File: config.mk
export PLATFORM = asap7
export DESIGN_NAME = kernel_scheduler
export DESIGN_NICKNAME = d
export VERILOG_FILES = /design/src/rtl/kernel_scheduler_pkg.sv /design/src/rtl/kernel_watchdog.sv /design/src/rtl/kernel_scheduler.sv
export SDC_FILE = /design/constraint.sdc
export NUM_CORES = 1
export LEC_CHECK = 0
export BUFFER_PORTS_ARGS = -buffer_cell BUFx4_ASAP7_75t_R
export CORE_MARGIN = 1
export CORE_UTILIZATION = 29
export CORNER = WC
export DETAILED_ROUTE_END_ITERATION = 8
export PLACE_DENSITY = 0.47
export SLEW_MARGIN = 20
export SYNTH_ARGS = -nofsm -noshare
export SYNTH_HDL_FRONTEND = slang
export SYNTH_HIERARCHICAL = 1
export SYNTH_MINIMUM_KEEP_SIZE = 0
export SYNTH_SLANG_ARGS = --single-unit
File: constraint.sdc
# times in ps, capacitances in fF
create_clock -name clock -period 1852 [get_ports clock]
set_input_delay 92.6 -clock clock [delete_from_list [all_inputs] [get_ports clock]]
set_output_delay 92.6 -clock clock [all_outputs]
set_load 5 [all_outputs]
File: src/rtl/kernel_scheduler_pkg.sv
// Shared types and constants for the kernel scheduler: state encoding,
// counter widths and the read-port values driven while the host is locked out.
package kernel_scheduler_pkg;

  localparam int CNT_W = 16;
  localparam int CYC_W = 32;

  localparam logic [CNT_W-1:0] IDLE_TENSOR_ID = 16'hFFFF;
  localparam logic [CNT_W-1:0] IDLE_INDEX     = 16'h0000;

  typedef enum logic [2:0] {
    IDLE,
    ISSUE,
    WAIT,
    NEXT,
    DONE,
    ABORT
  } state_e;

endpackage

File: src/rtl/kernel_watchdog.sv
// Per-kernel watchdog: cleared on issue, counts while waiting, flags expiry
// in the cycle its count reaches TIMEOUT.
module kernel_watchdog
  import kernel_scheduler_pkg::*;
#(
  parameter int TIMEOUT = 65535
) (
  input  logic clock,
  input  logic reset,
  input  logic clr,
  input  logic en,
  output logic expired
);

  logic [CNT_W-1:0] cnt_q, cnt_d;
  logic [CNT_W:0]   cnt_inc;

  // One extra bit so TIMEOUT=65535 compares without wrapping.
  assign cnt_inc = {1'b0, cnt_q} + (CNT_W+1)'(1);
  assign expired = en & (cnt_inc >= (CNT_W+1)'(TIMEOUT));

  always_comb begin
    cnt_d = cnt_q;
    if (clr)     cnt_d = '0;
    else if (en) cnt_d = cnt_inc[CNT_W-1:0];
  end

  always_ff @(posedge clock or posedge reset) begin
    if (reset) cnt_q <= '0;
    else       cnt_q <= cnt_d;
  end

endmodule

File: src/rtl/kernel_scheduler.sv
// Issues kernel targets to the compute core for a number of passes, with a
// watchdog abort, and arbitrates the core's tensor read port to the host.
module kernel_scheduler
  import kernel_scheduler_pkg::*;
#(
  parameter int NUM_TARGETS = 2,
  parameter int TIMEOUT     = 65535
) (
  input  logic             clock,
  input  logic             reset,
  input  logic             run_req,
  input  logic [CNT_W-1:0] iterations,
  output logic             busy,
  output logic             done,
  output logic             error,
  output logic [CYC_W-1:0] cycle_count,
  output logic             core_start,
  output logic [CNT_W-1:0] core_target,
  input  logic             core_done,
  output logic [CNT_W-1:0] core_read_tensor_id,
  output logic [CNT_W-1:0] core_read_index,
  input  logic [CNT_W-1:0] core_read_data,
  input  logic             host_read_valid,
  output logic             host_read_ready,
  input  logic [CNT_W-1:0] host_tensor_id,
  input  logic [CNT_W-1:0] host_index,
  output logic [CNT_W-1:0] host_data,
  output logic             host_data_valid
);

  state_e           state_q, state_d;
  logic [CNT_W-1:0] target_q, target_d;
  logic [CNT_W-1:0] pass_q, pass_d;
  logic [CNT_W-1:0] passes_q, passes_d;
  logic             error_q, error_d;
  logic [CYC_W-1:0] cyc_q, cyc_d;
  logic [CYC_W-1:0] cycle_count_q, cycle_count_d;
  logic [CNT_W-1:0] host_data_q, host_data_d;
  logic             host_data_valid_q, host_data_valid_d;
  logic             wd_expired;
  logic             read_fire;

  kernel_watchdog #(.TIMEOUT(TIMEOUT)) u_watchdog (
    .clock   (clock),
    .reset   (reset),
    .clr     (state_q == ISSUE),
    .en      (state_q == WAIT),
    .expired (wd_expired)
  );

  assign busy        = (state_q != IDLE);
  assign done        = (state_q == DONE) || (state_q == ABORT);
  assign error       = error_q;
  assign cycle_count = cycle_count_q;
  assign core_start  = (state_q == ISSUE);
  assign core_target = target_q;

  // A run request in the same cycle takes the port away from the host.
  assign host_read_ready     = (state_q == IDLE) & ~run_req;
  assign core_read_tensor_id = host_read_ready ? host_tensor_id : IDLE_TENSOR_ID;
  assign core_read_index     = host_read_ready ? host_index     : IDLE_INDEX;
  assign read_fire           = host_read_valid & host_read_ready;
  assign host_data           = host_data_q;
  assign host_data_valid     = host_data_valid_q;

  always_comb begin
    host_data_d       = read_fire ? core_read_data : host_data_q;
    host_data_valid_d = read_fire;
  end

  always_comb begin
    state_d       = state_q;
    target_d      = target_q;
    pass_d        = pass_q;
    passes_d      = passes_q;
    error_d       = error_q;
    cyc_d         = cyc_q;
    cycle_count_d = cycle_count_q;

    // Run-length counter reads 1 after the first ISSUE cycle, so the value
    // captured in DONE/ABORT is the number of cycles before completion.
    if (state_q != IDLE && cyc_q != '1) cyc_d = cyc_q + CYC_W'(1);

    unique case (state_q)
      IDLE: begin
        if (run_req) begin
          state_d  = ISSUE;
          target_d = '0;
          pass_d   = '0;
          cyc_d    = '0;
          error_d  = 1'b0;
          passes_d = (iterations == '0) ? CNT_W'(1) : iterations;
        end
      end
      ISSUE: state_d = WAIT;
      WAIT: begin
        if (core_done) begin
          state_d = NEXT;
        end else if (wd_expired) begin
          state_d = ABORT;
          error_d = 1'b1;
        end
      end
      NEXT: begin
        if (target_q < CNT_W'(NUM_TARGETS - 1)) begin
          target_d = target_q + CNT_W'(1);
          state_d  = ISSUE;
        end else if (pass_q < passes_q - CNT_W'(1)) begin
          target_d = '0;
          pass_d   = pass_q + CNT_W'(1);
          state_d  = ISSUE;
        end else begin
          state_d = DONE;
        end
      end
      DONE, ABORT: begin
        cycle_count_d = cyc_q;
        state_d       = IDLE;
      end
      default: state_d = IDLE;
    endcase
  end

  always_ff @(posedge clock or posedge reset) begin
    if (reset) begin
      state_q           <= IDLE;
      target_q          <= '0;
      pass_q            <= '0;
      passes_q          <= CNT_W'(1);
      error_q           <= 1'b0;
      cyc_q             <= '0;
      cycle_count_q     <= '0;
      host_data_q       <= '0;
      host_data_valid_q <= 1'b0;
    end else begin
      state_q           <= state_d;
      target_q          <= target_d;
      pass_q            <= pass_d;
      passes_q          <= passes_d;
      error_q           <= error_d;
      cyc_q             <= cyc_d;
      cycle_count_q     <= cycle_count_d;
      host_data_q       <= host_data_d;
      host_data_valid_q <= host_data_valid_d;
    end
  end

endmodule

# Yosys cells after proc, flatten, opt, wreduce, memory -nomap -nowiden
# Cells that the tools add are included.
# word_totals
regBits	149
input_bits	69
output_inout_bits	102
word_cells	74
# classes
addsub	5
n_lt_le_gt_ge	3
eq_ne	13
muxes	25
n_bitwise	4
n_reduce_logical	14
# op_table
cell	n
$mux 16	10
$mux 32	3
$pmux 16 s2	2
$add 16x1->16 const B	2
$add 32x1->32 const B	1
$ne 32x32->1 const B	1
$add 16x1->17 const B	1
$ge 17x16->1 const B	1
$logic_not 16->1	1
$lt 16x1->1 const B	1
$lt 16x16->1	1
$sub 16x1->16 const B	1
$mux 3	5
$pmux 3 s4	1
$ne 2x2->1 const B	5
$reduce_and 4->1	2
$eq 3x2->1 const B	2
$eq 3x3->1 const B	2
$ne 3x3->1 const B	2
$reduce_bool 2->1	3
$reduce_and 2->1	2
$and 1x1->1	3
$eq 3x1->1 const B	1
$logic_not 3->1	1
8 further kinds	10

# Depth between registers and ports, before layout
# Gate-level depths: netlist (run 1).
# depth
ltp_word	6
mapped_depth	12
ltp_nobuf	9

# Modules after synthesis
# Netlist (run 1), hierarchy kept.
# by_module_without_submodules
module	n_inst	cells_per_inst	area_each_um2	seq_area_each_um2
kernel_scheduler	1	738	100.296	44.731
kernel_watchdog	1	79	12.670	6.065

# Worst setup path after synthesis (run 1)
# OpenSTA, ideal clock, no wires.
# synth_path
path_kind	register to register
startpoint	register passes_q[1]
endpoint	register pass_q[1]
setup_time_ps	33.0
arrival_ps	610.6
setup_slack_ps	1208.4
path_stages_with_launch	12
n_path_buf	2
period_less_slack_ps	643.6
path_cell_list	DFFASRHQNx1 -> AND4x2 -> AND2x2 -> AND3x1 -> XOR2x2 -> AO22x1 -> OA221x2 -> OR4x1 -> BUFx6f -> NAND2x1 -> AO32x1 -> BUFx3
# synth_via
elab_chain_cells	4
# synth_lines
element	line_no	source
start, declared	kernel_scheduler.sv:34	logic [CNT_W-1:0] passes_q, passes_d;
start signal, assigned	kernel_scheduler.sv:139	passes_q <= passes_d;
$sub 16x1->16	kernel_scheduler.sv:108	end else if (pass_q < passes_q - CNT_W'(1)) begin
$lt 16x16->1	kernel_scheduler.sv:108	
$ne 2x2->1 (no line)	-	
$reduce_and 4->1 (no line)	-	
end signal, assigned	kernel_scheduler.sv:138	pass_q <= pass_d;
end, declared	kernel_scheduler.sv:33	logic [CNT_W-1:0] pass_q, pass_d;
# No other way between the ends.
# A chain may end at the register's enable or synchronous reset.

# Final worst setup path (run 1)
# layout_path
startpoint	register state_q[2]
endpoint	output port core_read_index[7]
# layout_via
elab_chain_cells	3
# layout_lines
element	line_no	source
start, declared	kernel_scheduler.sv:31	state_e state_q, state_d;
start signal, assigned	kernel_scheduler.sv:136	state_q <= state_d;
$logic_not 3->1	kernel_scheduler.sv:59	assign host_read_ready = (state_q == IDLE) & ~run_req;
$and 1x1->1	kernel_scheduler.sv:59	
$mux 16	kernel_scheduler.sv:61	assign core_read_index = host_read_ready ? host_index : IDLE_INDEX;
end, declared	kernel_scheduler.sv:21	output logic [CNT_W-1:0] core_read_index,
# No other way between the ends.

==> implementation parameters, run 1 <==
Parameter                              Value

Timing
  Crit path time final ... 850 ps
  Final max-slew violation count ... 0
  Slew HR ... 29.4%
  Fraction of the cycle the final worst path needs ... 45.9%
  Number of hold violations in the final report ... 0
  Transition at the pin with the smallest max-transition slack ... ~230 ps
  Highest achievable clock rate ... about 1.2 GHz
  Final Setup Violations ... 0
  Post-Route Skew ... about 8.5 ps
  Final critical-path setup slack ... between 1000 and 1500 ps
  RSZ-0062 raised after global routing ... no
  Aggregate negative setup slack ... 0 ps

Layout
  Post-Layout Cell Count ... between 1,000 and 1,500
  Number of nets at the end of the flow ... 1,156
  Area growth from synthesis to final layout ... 24.5%
  Most common cell after layout, fill and taps aside ... BUFx4
  FILL cells ... roughly 1,900
  Area occupied by multi-input gates ... 53.1 um^2
  Commonest cells after routing, fill and taps aside ... 156 x BUFx4, 134 x DFFASRHQNx1, 134 x TIEHIx1, 100 x INVx1, 74 x OA21x2
  Area of all placed cells without fillers ... about 140 um^2
  Sequential standard cell area ... about 51 um^2
  Total inserted antenna cells ... 0
  Share of cells above drive strength 1 ... about 37%

Route
  M4 layer wire length in the routed design ... 211 um
  Final routed wirelength across all metal layers ... 2.51 mm
  Avg Vias per Cell ... roughly 6.5
  Iteration-0 DRC count of the detailed router ... about 210
  Routed length on M2 ... ~1.1 mm
  Antenna-violating nets left ... 0
  Number of DRC violations after detailed routing ... 0
  Routed wirelength normalized by instance count ... 2.02 um
  Vias ... about 8,000
  M3 wire len ... 1.16 mm
  Detailed-router iteration count before antenna repair ... 4
  Highest metal used ... M5

Setup path
  Setup Crit Path Kind ... flip-flop to output pin
  Kind of capture point of the worst setup path ... output pin
  Startpoint kind of the worst setup timing path ... flip-flop
  Most common cell type on the critical path ... INVx1
  Crit path arrival time ... around 760 ps
  Cell with the largest stage delay on the worst path ... DFFASRHQNx1
  Worst path bufs/invs ... 4
  Largest delay share family, worst path ... buffers and inverters
  Largest fanout on the critical path ... 34
  Chain of cells forming the critical path ... AND3x1, INVx1, OR2x2, INVx1, BUFx2, AND2x2, BUFx4
  Critical path's largest stage delay ... between 100 and 150 ps
  Endpoint required time on the critical path ... around 1800 ps

Place
  HPWL after detailed placement ... between 1.5 and 2 mm
  Routability congestion estimate ... roughly 0.53
  Placed Cells ... 1,212
  Area post-placement ... 135 um^2
  Pre-CTS WS ... between 1000 and 1500 ps
  Count of buffers inserted at the top-level ports ... approximately 160

Clocking
  Worst-case clock buffer depth ... 2
  Number of buffers created by CTS ... 17
  CTS clk-pin slew, worst paths ... between 20 and 25 ps
  Number of buffers inserted by post-CTS setup repair ... 0
  Post-CTS sizing ... 0
  Number of H-tree levels ... 4
  Clock net sink count ... about 130
  Post-CTS Hold Buffers ... 0
  TritonCTS clock tree ... done
  Clk Latency, worst-skew pair ... between 100 and 150 ps
  Clock root buffer master ... BUFx4

Yosys
  Mapped Area ... roughly 110 um^2
  Syn_area_per_cell ... 0.138 um^2
  Share of flip-flops with an asynchronous set or reset after synthesis ... 100%
  Top flip-flop cell by instance count after synthesis ... DFFASRHQNx1
  #FFs+latches synth ... about 130
  Yosys synthesis warning count ... 33
  Library cells used by synthesis ... 42
  Number of standard cells after synthesis ... around 820
  Seq/Total Area, Yosys ... approximately 45%

Global route
  Vias in the first global route ... roughly 7,400
  Pin count of the biggest net entering global routing ... just over 70
  Total global-route track usage ... between 6 and 7%
  Aggregate global routing overflow ... 0
  Global-route wire length before repair ... 3.96 mm

Floorplanning
  Initial standard-cell utilization of the core ... 29.5%
  Die ar. ... between 400 and 500 um^2
  Total I/O pin count ... ~170
  Core Rows ... between 70 and 80
  Vert. Die Dim ... 21.7 um
  Die extent in x ... 21.7 um
  Core region area ... 383 um^2

Flow run
  Number of max-cap violations ... 0

Pwr
  Power, Total ... about 320 uW
  Worst-case vdd ir drop ... roughly 700 uV
  Cell Pwr Density ... about 2300 nW/um^2
  Leakage Power ... around 1500 nW

Run status
  Status ... complete, no violations

Min path
  Type of the tightest min-delay check ... input port to flip-flop
-- synthesized netlist by cell type, types with 19 or more instances --
library cell    n  area, um^2
OR2x2          29        2.54
NAND2x1        64        5.60
XOR2x2         19        3.05
AND3x1         44        3.85
OAI21x1        21        2.45
OR3x1          57        4.99
AO21x1         46        4.02
OA21x2         74        7.55
BUFx2          48        3.50
DFFASRHQNx1   134        50.8
AND2x2         48        4.20
INVx1         101        4.42
-- cell type report --
class | instances | area share [%]
clock inverter | 9 | 0.715
sequential | 134 | 36.1
multi-input combinational | 523 | 37.8
tap | 144 | 2.99
inverter | 101 | 3.17
clock buffer | 22 | 2.99
timing repair buffer | 161 | 11.6
tie | 149 | 4.63
-- layer usage --
layer	GRT usage, %	vias to the layer above
M1	-	3105
M2	15.3	4475
M3	12.2	361
M4	2.77	82
M5	1.68	0
M6	0	0
M7	0	-
-- flip-flops by register name (all words and copies together), names as in the netlist --
name / cells
core_target: 1
cyc_q: 32
cycle_count: 32
error: 1
host_data: 16
host_data_valid: 1
pass_q: 16
passes_q: 16
state_q: 3
u_watchdog/cnt_q: 16
-- logic make-up (layout without fill, tap and decap cells) --
family | after synthesis | count (layout) | synth area share, %
buf+inv | 157 | 293 | 7.89
compound gates | 176 | 176 | 16.4
other cells | 3 | 149 | 0.116
simple gates | 308 | 308 | 25.1
xor+xnor | 38 | 38 | 5.41
flops | 134 | 134 | 45.0
fa+ha+maj | 1 | 1 | 0.116
-- per-stage QoR --
step,util (%),hold slack (ps)
3_5_place_dp,35.3,94.8
2_1_floorplan,-,88.1
3_3_place_gp,35.3,93.8
4_1_cts,36.7,6.11
6_report,36.7,12.3
5_1_grt,36.7,1.16
-- power breakdown --
group          leakage (nW)  internal, mW  total [mW]  switching, mW
Combinational          1130        0.0737       0.157         0.0818
Clock                  98.4        0.0385      0.0668         0.0282
Sequential              293        0.0844       0.101         0.0161
Total                  1520         0.197       0.324          0.126
-- worst paths after layout --
check                                   from  slack (ps)                 end  depth (start not counted)
hold / removal             core_read_data[5]          12        host_data[5]                          2
max in group asynchronous              reset        1611     cycle_count[10]                          3
hold reg to reg                    cyc_q[11]          93           cyc_q[11]                          1
setup reg to reg                 passes_q[2]        1098           pass_q[2]                         10
min in group asynchronous              reset          26          state_q[1]                          2
setup / recovery                  state_q[2]        1002  core_read_index[7]                          7
Power figures use the tool's default switching activity.
==> run 2: changes to the inputs <==
==> constraint.sdc (replaced) <==
# times in ps, capacitances in fF
create_clock -name clock -period 880 [get_ports clock]
set_input_delay 44 -clock clock [delete_from_list [all_inputs] [get_ports clock]]
set_output_delay 44 -clock clock [all_outputs]
set_load 5 [all_outputs]
==> run 2 against run 1 <==
Effect of this change: sequential power is 110% higher; flip-flop and latch count stayed put; register-to-register slack worse by 970 ps; core utilization is 1.3 points higher; setup slack worse by 920 ps; sequential share of layout area is 1.2 points lower; die area stayed put; non-clock buffer count is 62 higher; largest power group unchanged; via count is 3.1% higher.
==> implementation parameters, run 2 (same netlist as run 1, synthesis figures left out) <==
Parameter                              Value

Floorplanning
  Vert. Die Dim ... 21.7 um
  Initial standard-cell utilization of the core ... between 20% and 30%
  Total I/O pin count ... 171
  Core Rows ... a little over 70
  Die ar. ... around 470 um^2
  Die extent in x ... between 20 and 25 um
  Core region area ... 383 um^2

Place
  Placed Cells ... ~1,200
  Routability congestion estimate ... between 0.5 and 0.6
  Count of buffers inserted at the top-level ports ... 155
  HPWL after detailed placement ... 1.84 mm

Setup path
  Worst reg2reg path depth ... 10
  Setup slack on the worst flop-to-flop path ... ~120 ps
  Worst reg2reg path startpoint ... passes_q[2]
  Endpoint required time on the critical path ... about 840 ps
  Terminus of the critical flop-to-flop path ... pass_q[14]
  Kind of capture point of the worst setup path ... output pin
  Largest fanout on the critical path ... 33
  Crit path arrival time ... 755 ps
  Startpoint kind of the worst setup timing path ... flip-flop
  Setup Crit Path Kind ... flip-flop to output pin

Layout
  Number of nets at the end of the flow ... 1,218
  FILL cells ... 1,932
  Post-Layout Cell Count ... between 1,000 and 1,500
  Share of cells above drive strength 1 ... between 40% and 50%
  Total inserted antenna cells ... 0
  Commonest cells after routing, fill and taps aside ... 156 x BUFx4, 134 x DFFASRHQNx1, 134 x TIEHIx1, 100 x INVx1, 74 x OA21x2
  Area growth from synthesis to final layout ... 28.7%
  Fin util ... 38.0%
  Most common cell after layout, fill and taps aside ... BUFx4

Clocking
  Worst-case clock buffer depth ... 2
  Number of buffers created by CTS ... 17
  CTS clk-pin slew, worst paths ... between 20 and 25 ps
  Clock root buffer master ... BUFx4
  Clk Latency, worst-skew pair ... approximately 130 ps
  Number of buffers inserted by post-CTS setup repair ... 0
  Clock net sink count ... roughly 130
  TritonCTS clock tree ... done
  Post-CTS sizing ... 0
  Number of H-tree levels ... 4
  Post-CTS Hold Buffers ... 59

Route
  Routed wirelength normalized by instance count ... roughly 1.9 um
  Antenna-violating nets left ... 0
  Avg Vias per Cell ... 6.34
  Detailed-router iteration count before antenna repair ... 4
  Final routed wirelength across all metal layers ... between 2 and 3 mm
  Vias ... between 8,000 and 9,000
  Iteration-0 DRC count of the detailed router ... 196
  Number of DRC violations after detailed routing ... 0

Timing
  Final Setup Violations ... 0
  Crit path time final ... 799 ps
  Highest achievable clock rate ... around 1.3 GHz
  Transition at the pin with the smallest max-transition slack ... roughly 220 ps
  Final max-slew violation count ... 0
  RSZ-0062 raised after global routing ... no
  Fraction of the cycle the final worst path needs ... about 90%
  Slew HR ... 32.7%
  Number of hold violations in the final report ... 0
  Post-Route Skew ... approximately 8.5 ps
  Aggregate negative setup slack ... 0 ps

Pwr
  Leakage Power ... 1590 nW
  Worst-case vdd ir drop ... about 1300 uV
  Cell Pwr Density ... about 4700 nW/um^2

Min path
  Type of the tightest min-delay check ... input port to async pin

Global route
  Vias in the first global route ... roughly 7,700
  Total global-route track usage ... about 6.5%
  Aggregate global routing overflow ... 0
  Pin count of the biggest net entering global routing ... a little over 90
  Global-route wire length before repair ... roughly 4.0 mm

Flow run
  Number of max-cap violations ... 0

Run status
  Status ... complete, no violations
run 2: metrics by stage:
stage	worst slack, ps	hold slack, ps	power (mW)	cell area, um^2
2_1_floorplan	118	58.8	0.464	119
3_3_place_gp	132	89.5	0.547	136
3_5_place_dp	127	90.7	0.547	136
4_1_cts	68.6	2.85	0.690	145
5_1_grt	37.5	1.11	0.712	145
6_report	81.2	8.74	0.684	145
run 2: cell type report:
| class | instances | area [um^2] | share of cell area (%) |
|---|---|---|---|
| well taps | 144 | 4.20 | 2.89 |
| clock buffers | 22 | 4.10 | 2.82 |
| inverters | 101 | 4.46 | 3.07 |
| flip-flops and latches | 134 | 50.8 | 34.9 |
| clock inverters | 10 | 0.846 | 0.582 |
| tie cells | 149 | 6.52 | 4.48 |
| repair buffers | 223 | 21.4 | 14.7 |
| multi-input cells | 523 | 53.1 | 36.5 |
run 2: how the worst max path moves through the flow:
stage | from | cells past startpoint | to
detailed placement | passes_q[2] | 10 | pass_q[14]
floorplan | reset | 1 | passes_q[0]
finish | state_q[2] | 8 | core_read_index[7]
CTS | state_q[2] | 8 | core_read_index[9]
global placement | passes_q[2] | 10 | pass_q[14]
global route | state_q[2] | 8 | core_read_index[9]
run 2: critical path, stage by stage, from the launching register on:
cell and delay, ps:
DFFASRHQNx1 149, AND3x1 104, INVx1 24, BUFx2 60
OR2x2 56, INVx1 25, BUFx2 95, AND2x2 59
BUFx4 43
run 2: routing by layer:
metal | part of all wire (%) | wire, um | GRT usage [%]
M2 | 45 | 1120 | 15.7
M3 | 46 | 1160 | 12.3
M4 | 6.6 | 166 | 2.35
M5 | 2.6 | 65 | 1.71
M6 | 0 | 0 | 0
M7 | 0 | 0 | 0
run 2: power by group:
group          leakage, nW  internal [mW]  switching, mW  total, mW
combinational         1200          0.159          0.174      0.334
clock                 96.7         0.0790         0.0588      0.138
sequential             293          0.178         0.0335      0.211
==> run 3: changes to the inputs <==
--- a/config.mk
+++ b/config.mk
@@ -14,6 +14,4 @@
 export SLEW_MARGIN = 20
 export SYNTH_ARGS = -nofsm -noshare
 export SYNTH_HDL_FRONTEND = slang
-export SYNTH_HIERARCHICAL = 1
-export SYNTH_MINIMUM_KEEP_SIZE = 0
 export SYNTH_SLANG_ARGS = --single-unit
==> run 3 against run 2 <==
Effect of this change: sequential power shrank 20%; highest routed layer unchanged; clock power hardly changed; critical path type is now flip-flop to flip-flop; flip-flop and latch count unchanged; synthesized area down 0.39%; wire length is 4.4% higher; die area fell by 0.35%; global-route usage up 0.28 points; via count increased by 2.9%; worst hold slack better by 1.2 ps; setup slack better by 22 ps; register-to-register slack worse by 19 ps; synthesized cell count fell by 0.98%.
==> implementation parameters, run 3 <==
Parameter                              Value

Min path
  Hold EP ... passes_q[0]
  Type of the tightest min-delay check ... input port to flip-flop
  Beginning of the worst hold path ... iterations[0]
  Worst Hold Path Cells ... 4

Pwr
  Worst-case vdd ir drop ... between 1000 and 1500 uV
  Leakage Power ... 1690 nW
  Cell Pwr Density ... 3650 nW/um^2

Layout
  Fin util ... roughly two fifths
  Number of nets at the end of the flow ... roughly 1,200
  Most common cell after layout, fill and taps aside ... BUFx4
  FILL cells ... 2,000
  Area of all placed cells without fillers ... between 100 and 150 um^2
  Share of cells above drive strength 1 ... roughly two fifths
  Area growth from synthesis to final layout ... 29.2%
  Total inserted antenna cells ... 0
  Commonest cells after routing, fill and taps aside ... 156 x BUFx4, 134 x DFFASRHQNx1, 134 x TIEHIx1, 97 x INVx1, 83 x OA21x2

Place
  HPWL after detailed placement ... about 1.9 mm
  Routability congestion estimate ... roughly 0.53
  Count of buffers inserted at the top-level ports ... between 150 and 200
  Area post-placement ... ~140 um^2

Route
  Vias ... between 8,000 and 9,000
  Antenna-violating nets left ... 0
  Routed wirelength normalized by instance count ... roughly 2 um
  Iteration-0 DRC count of the detailed router ... slightly below 200
  Detailed-router iteration count before antenna repair ... 3
  Avg Vias per Cell ... between 6 and 7
  Number of DRC violations after detailed routing ... 0
  Final routed wirelength across all metal layers ... approximately 2.6 mm

Setup path
  Most common cell type on the critical path ... AND2x2
  Critical path's largest stage delay ... between 100 and 150 ps
  Crit path arrival time ... ~870 ps
  Worst reg2reg path depth ... 9
  Largest fanout on the critical path ... 18
  Kind of capture point of the worst setup path ... flip-flop
  Endpoint required time on the critical path ... between 900 and 1000 ps
  Chain of cells forming the critical path ... AND5x1, AND4x1, XNOR2x2, AND2x2, AO21x1, OR3x1, OAI21x1, AND2x2, AO221x1
  Cell with the largest stage delay on the worst path ... AND5x1
  Startpoint kind of the worst setup timing path ... flip-flop
  Worst reg2reg path startpoint ... passes_q[0]
  Setup Crit Path Kind ... flip-flop to flip-flop
  Setup slack on the worst flop-to-flop path ... roughly 100 ps
  Terminus of the critical flop-to-flop path ... pass_q[14]

Global route
  Aggregate global routing overflow ... 0
  Total global-route track usage ... ~6.8%
  Pin count of the biggest net entering global routing ... slightly above 70
  Global-route wire length before repair ... between 4 and 5 mm
  Vias in the first global route ... just over 8,000

Timing
  Post-Route Skew ... about 8.4 ps
  Fraction of the cycle the final worst path needs ... between 80% and 90%
  Slew HR ... between 30 and 40%
  Aggregate negative setup slack ... 0 ps
  Highest achievable clock rate ... roughly 1.3 GHz
  Final max-slew violation count ... 0
  Transition at the pin with the smallest max-transition slack ... approximately 220 ps
  Final Setup Violations ... 0
  Number of hold violations in the final report ... 0
  Crit path time final ... roughly 780 ps
  RSZ-0062 raised after global routing ... no

Floorplanning
  Vert. Die Dim ... ~22 um
  Die extent in x ... ~22 um
  Die ar. ... roughly 470 um^2
  Total I/O pin count ... ~170
  Initial standard-cell utilization of the core ... between 20% and 30%
  Core Rows ... approximately 70
  Core region area ... about 380 um^2

Yosys
  Seq/Total Area, Yosys ... 45.1%
  Fraction of synthesized cell area taken by the top area cell type ... a little under half
  Leading cell type by number of instances after synthesis ... DFFASRHQNx1
  Yosys synthesis warning count ... 1
  Mapped Area ... 113 um^2
  Syn_area_per_cell ... 0.139 um^2
  List of most frequent post-synthesis cells ... 134 x DFFASRHQNx1, 98 x INVx1, 83 x OA21x2, 63 x NAND2x1, 62 x OR3x1
  Top flip-flop cell by instance count after synthesis ... DFFASRHQNx1
  Number of standard cells after synthesis ... roughly 800
  Dominant cell type by area after synthesis ... DFFASRHQNx1
  Share of flip-flops with an asynchronous set or reset after synthesis ... 100%
  Library cells used by synthesis ... 40
  #FFs+latches synth ... ~130
  Largest cells by area after synthesis ... DFFASRHQNx1 45%, OA21x2 7.5%, NAND2x1 4.9%

Clocking
  Clk Latency, worst-skew pair ... ~130 ps
  Clock net sink count ... approximately 130
  Number of buffers created by CTS ... 17
  Number of H-tree levels ... 4
  Worst-case clock buffer depth ... 2
  TritonCTS clock tree ... done
  CTS clk-pin slew, worst paths ... roughly 23 ps
  Clock root buffer master ... BUFx4

Run status
  Status ... complete, no violations

Flow run
  Number of max-cap violations ... 0
-- run 3: worst max-delay path: cells and delay by family, from the launching register on --
kind            cells  cell delay [ps]
simple gates        5              377
compound gates      3              179
flops               1              117
xor+xnor            1               66
-- run 3: kinds of logic after synthesis --
logic type / synth area share, %
compound gates: 18.7
other cells: 0.0777
xor+xnor: 4.13
fa+ha+maj: 0.233
buf+inv: 7.28
flops: 45.1
simple gates: 24.4
-- run 3: where the power goes --
group	switching (mW)	total, mW	internal, mW
Combinational	0.115	0.225	0.109
Sequential	0.0302	0.168	0.137
Clock	0.0597	0.138	0.0783
Total	0.205	0.531	0.324
-- run 3: worst max path at each step --
stage                  endpoint  slack (ps)         from
CTS                  pass_q[14]         102  passes_q[0]
floorplan           passes_q[0]          21        reset
global placement     pass_q[14]         115  passes_q[0]
finish               pass_q[14]         103  passes_q[0]
global route          pass_q[3]          68  passes_q[0]
detailed placement   pass_q[14]         105  passes_q[0]
-- run 3: metal layers --
layer	GRT usage (%)	vias up	wire (um)
M7	0	-	0
M6	0	0	0
M5	2.29	0	113
M4	1.88	131	124
M3	13.9	326	1320
M2	15.2	4802	1070
M1	-	3259	-
-- run 3: repair_timing --
item | in CTS | in global routing
setup buffers | 0 | 0
endpoints found under the hold margin | 74 | 1
hold buffers | 61 | 1
gates resized for setup | 0 | 0
-- run 3: layout make-up --
type,count,area (um^2),share of cell area [%]
clock inverters,10,1.05,0.722
flip-flops and latches,134,50.8,34.9
tie cells,149,6.52,4.48
clock buffers,22,4.07,2.80
inverters,98,4.33,2.98
well taps,144,4.20,2.89
multi-input cells,522,53.5,36.8
repair buffers,225,21.0,14.4
-- run 3: through the flow --
| stage | hold slack (ps) | total power, mW | instances | setup WS, ps |
|---|---|---|---|---|
| detailed placement | 86.1 | 0.393 | 1210 | 105 |
| CTS | 2.31 | 0.536 | 1303 | 102 |
| global route | 6.83 | 0.554 | 1304 | 68.3 |
| floorplan | 51.0 | 0.342 | 956 | 21.4 |
| finish | 9.92 | 0.531 | 1304 | 103 |
| global placement | 85.8 | 0.393 | 1210 | 115 |
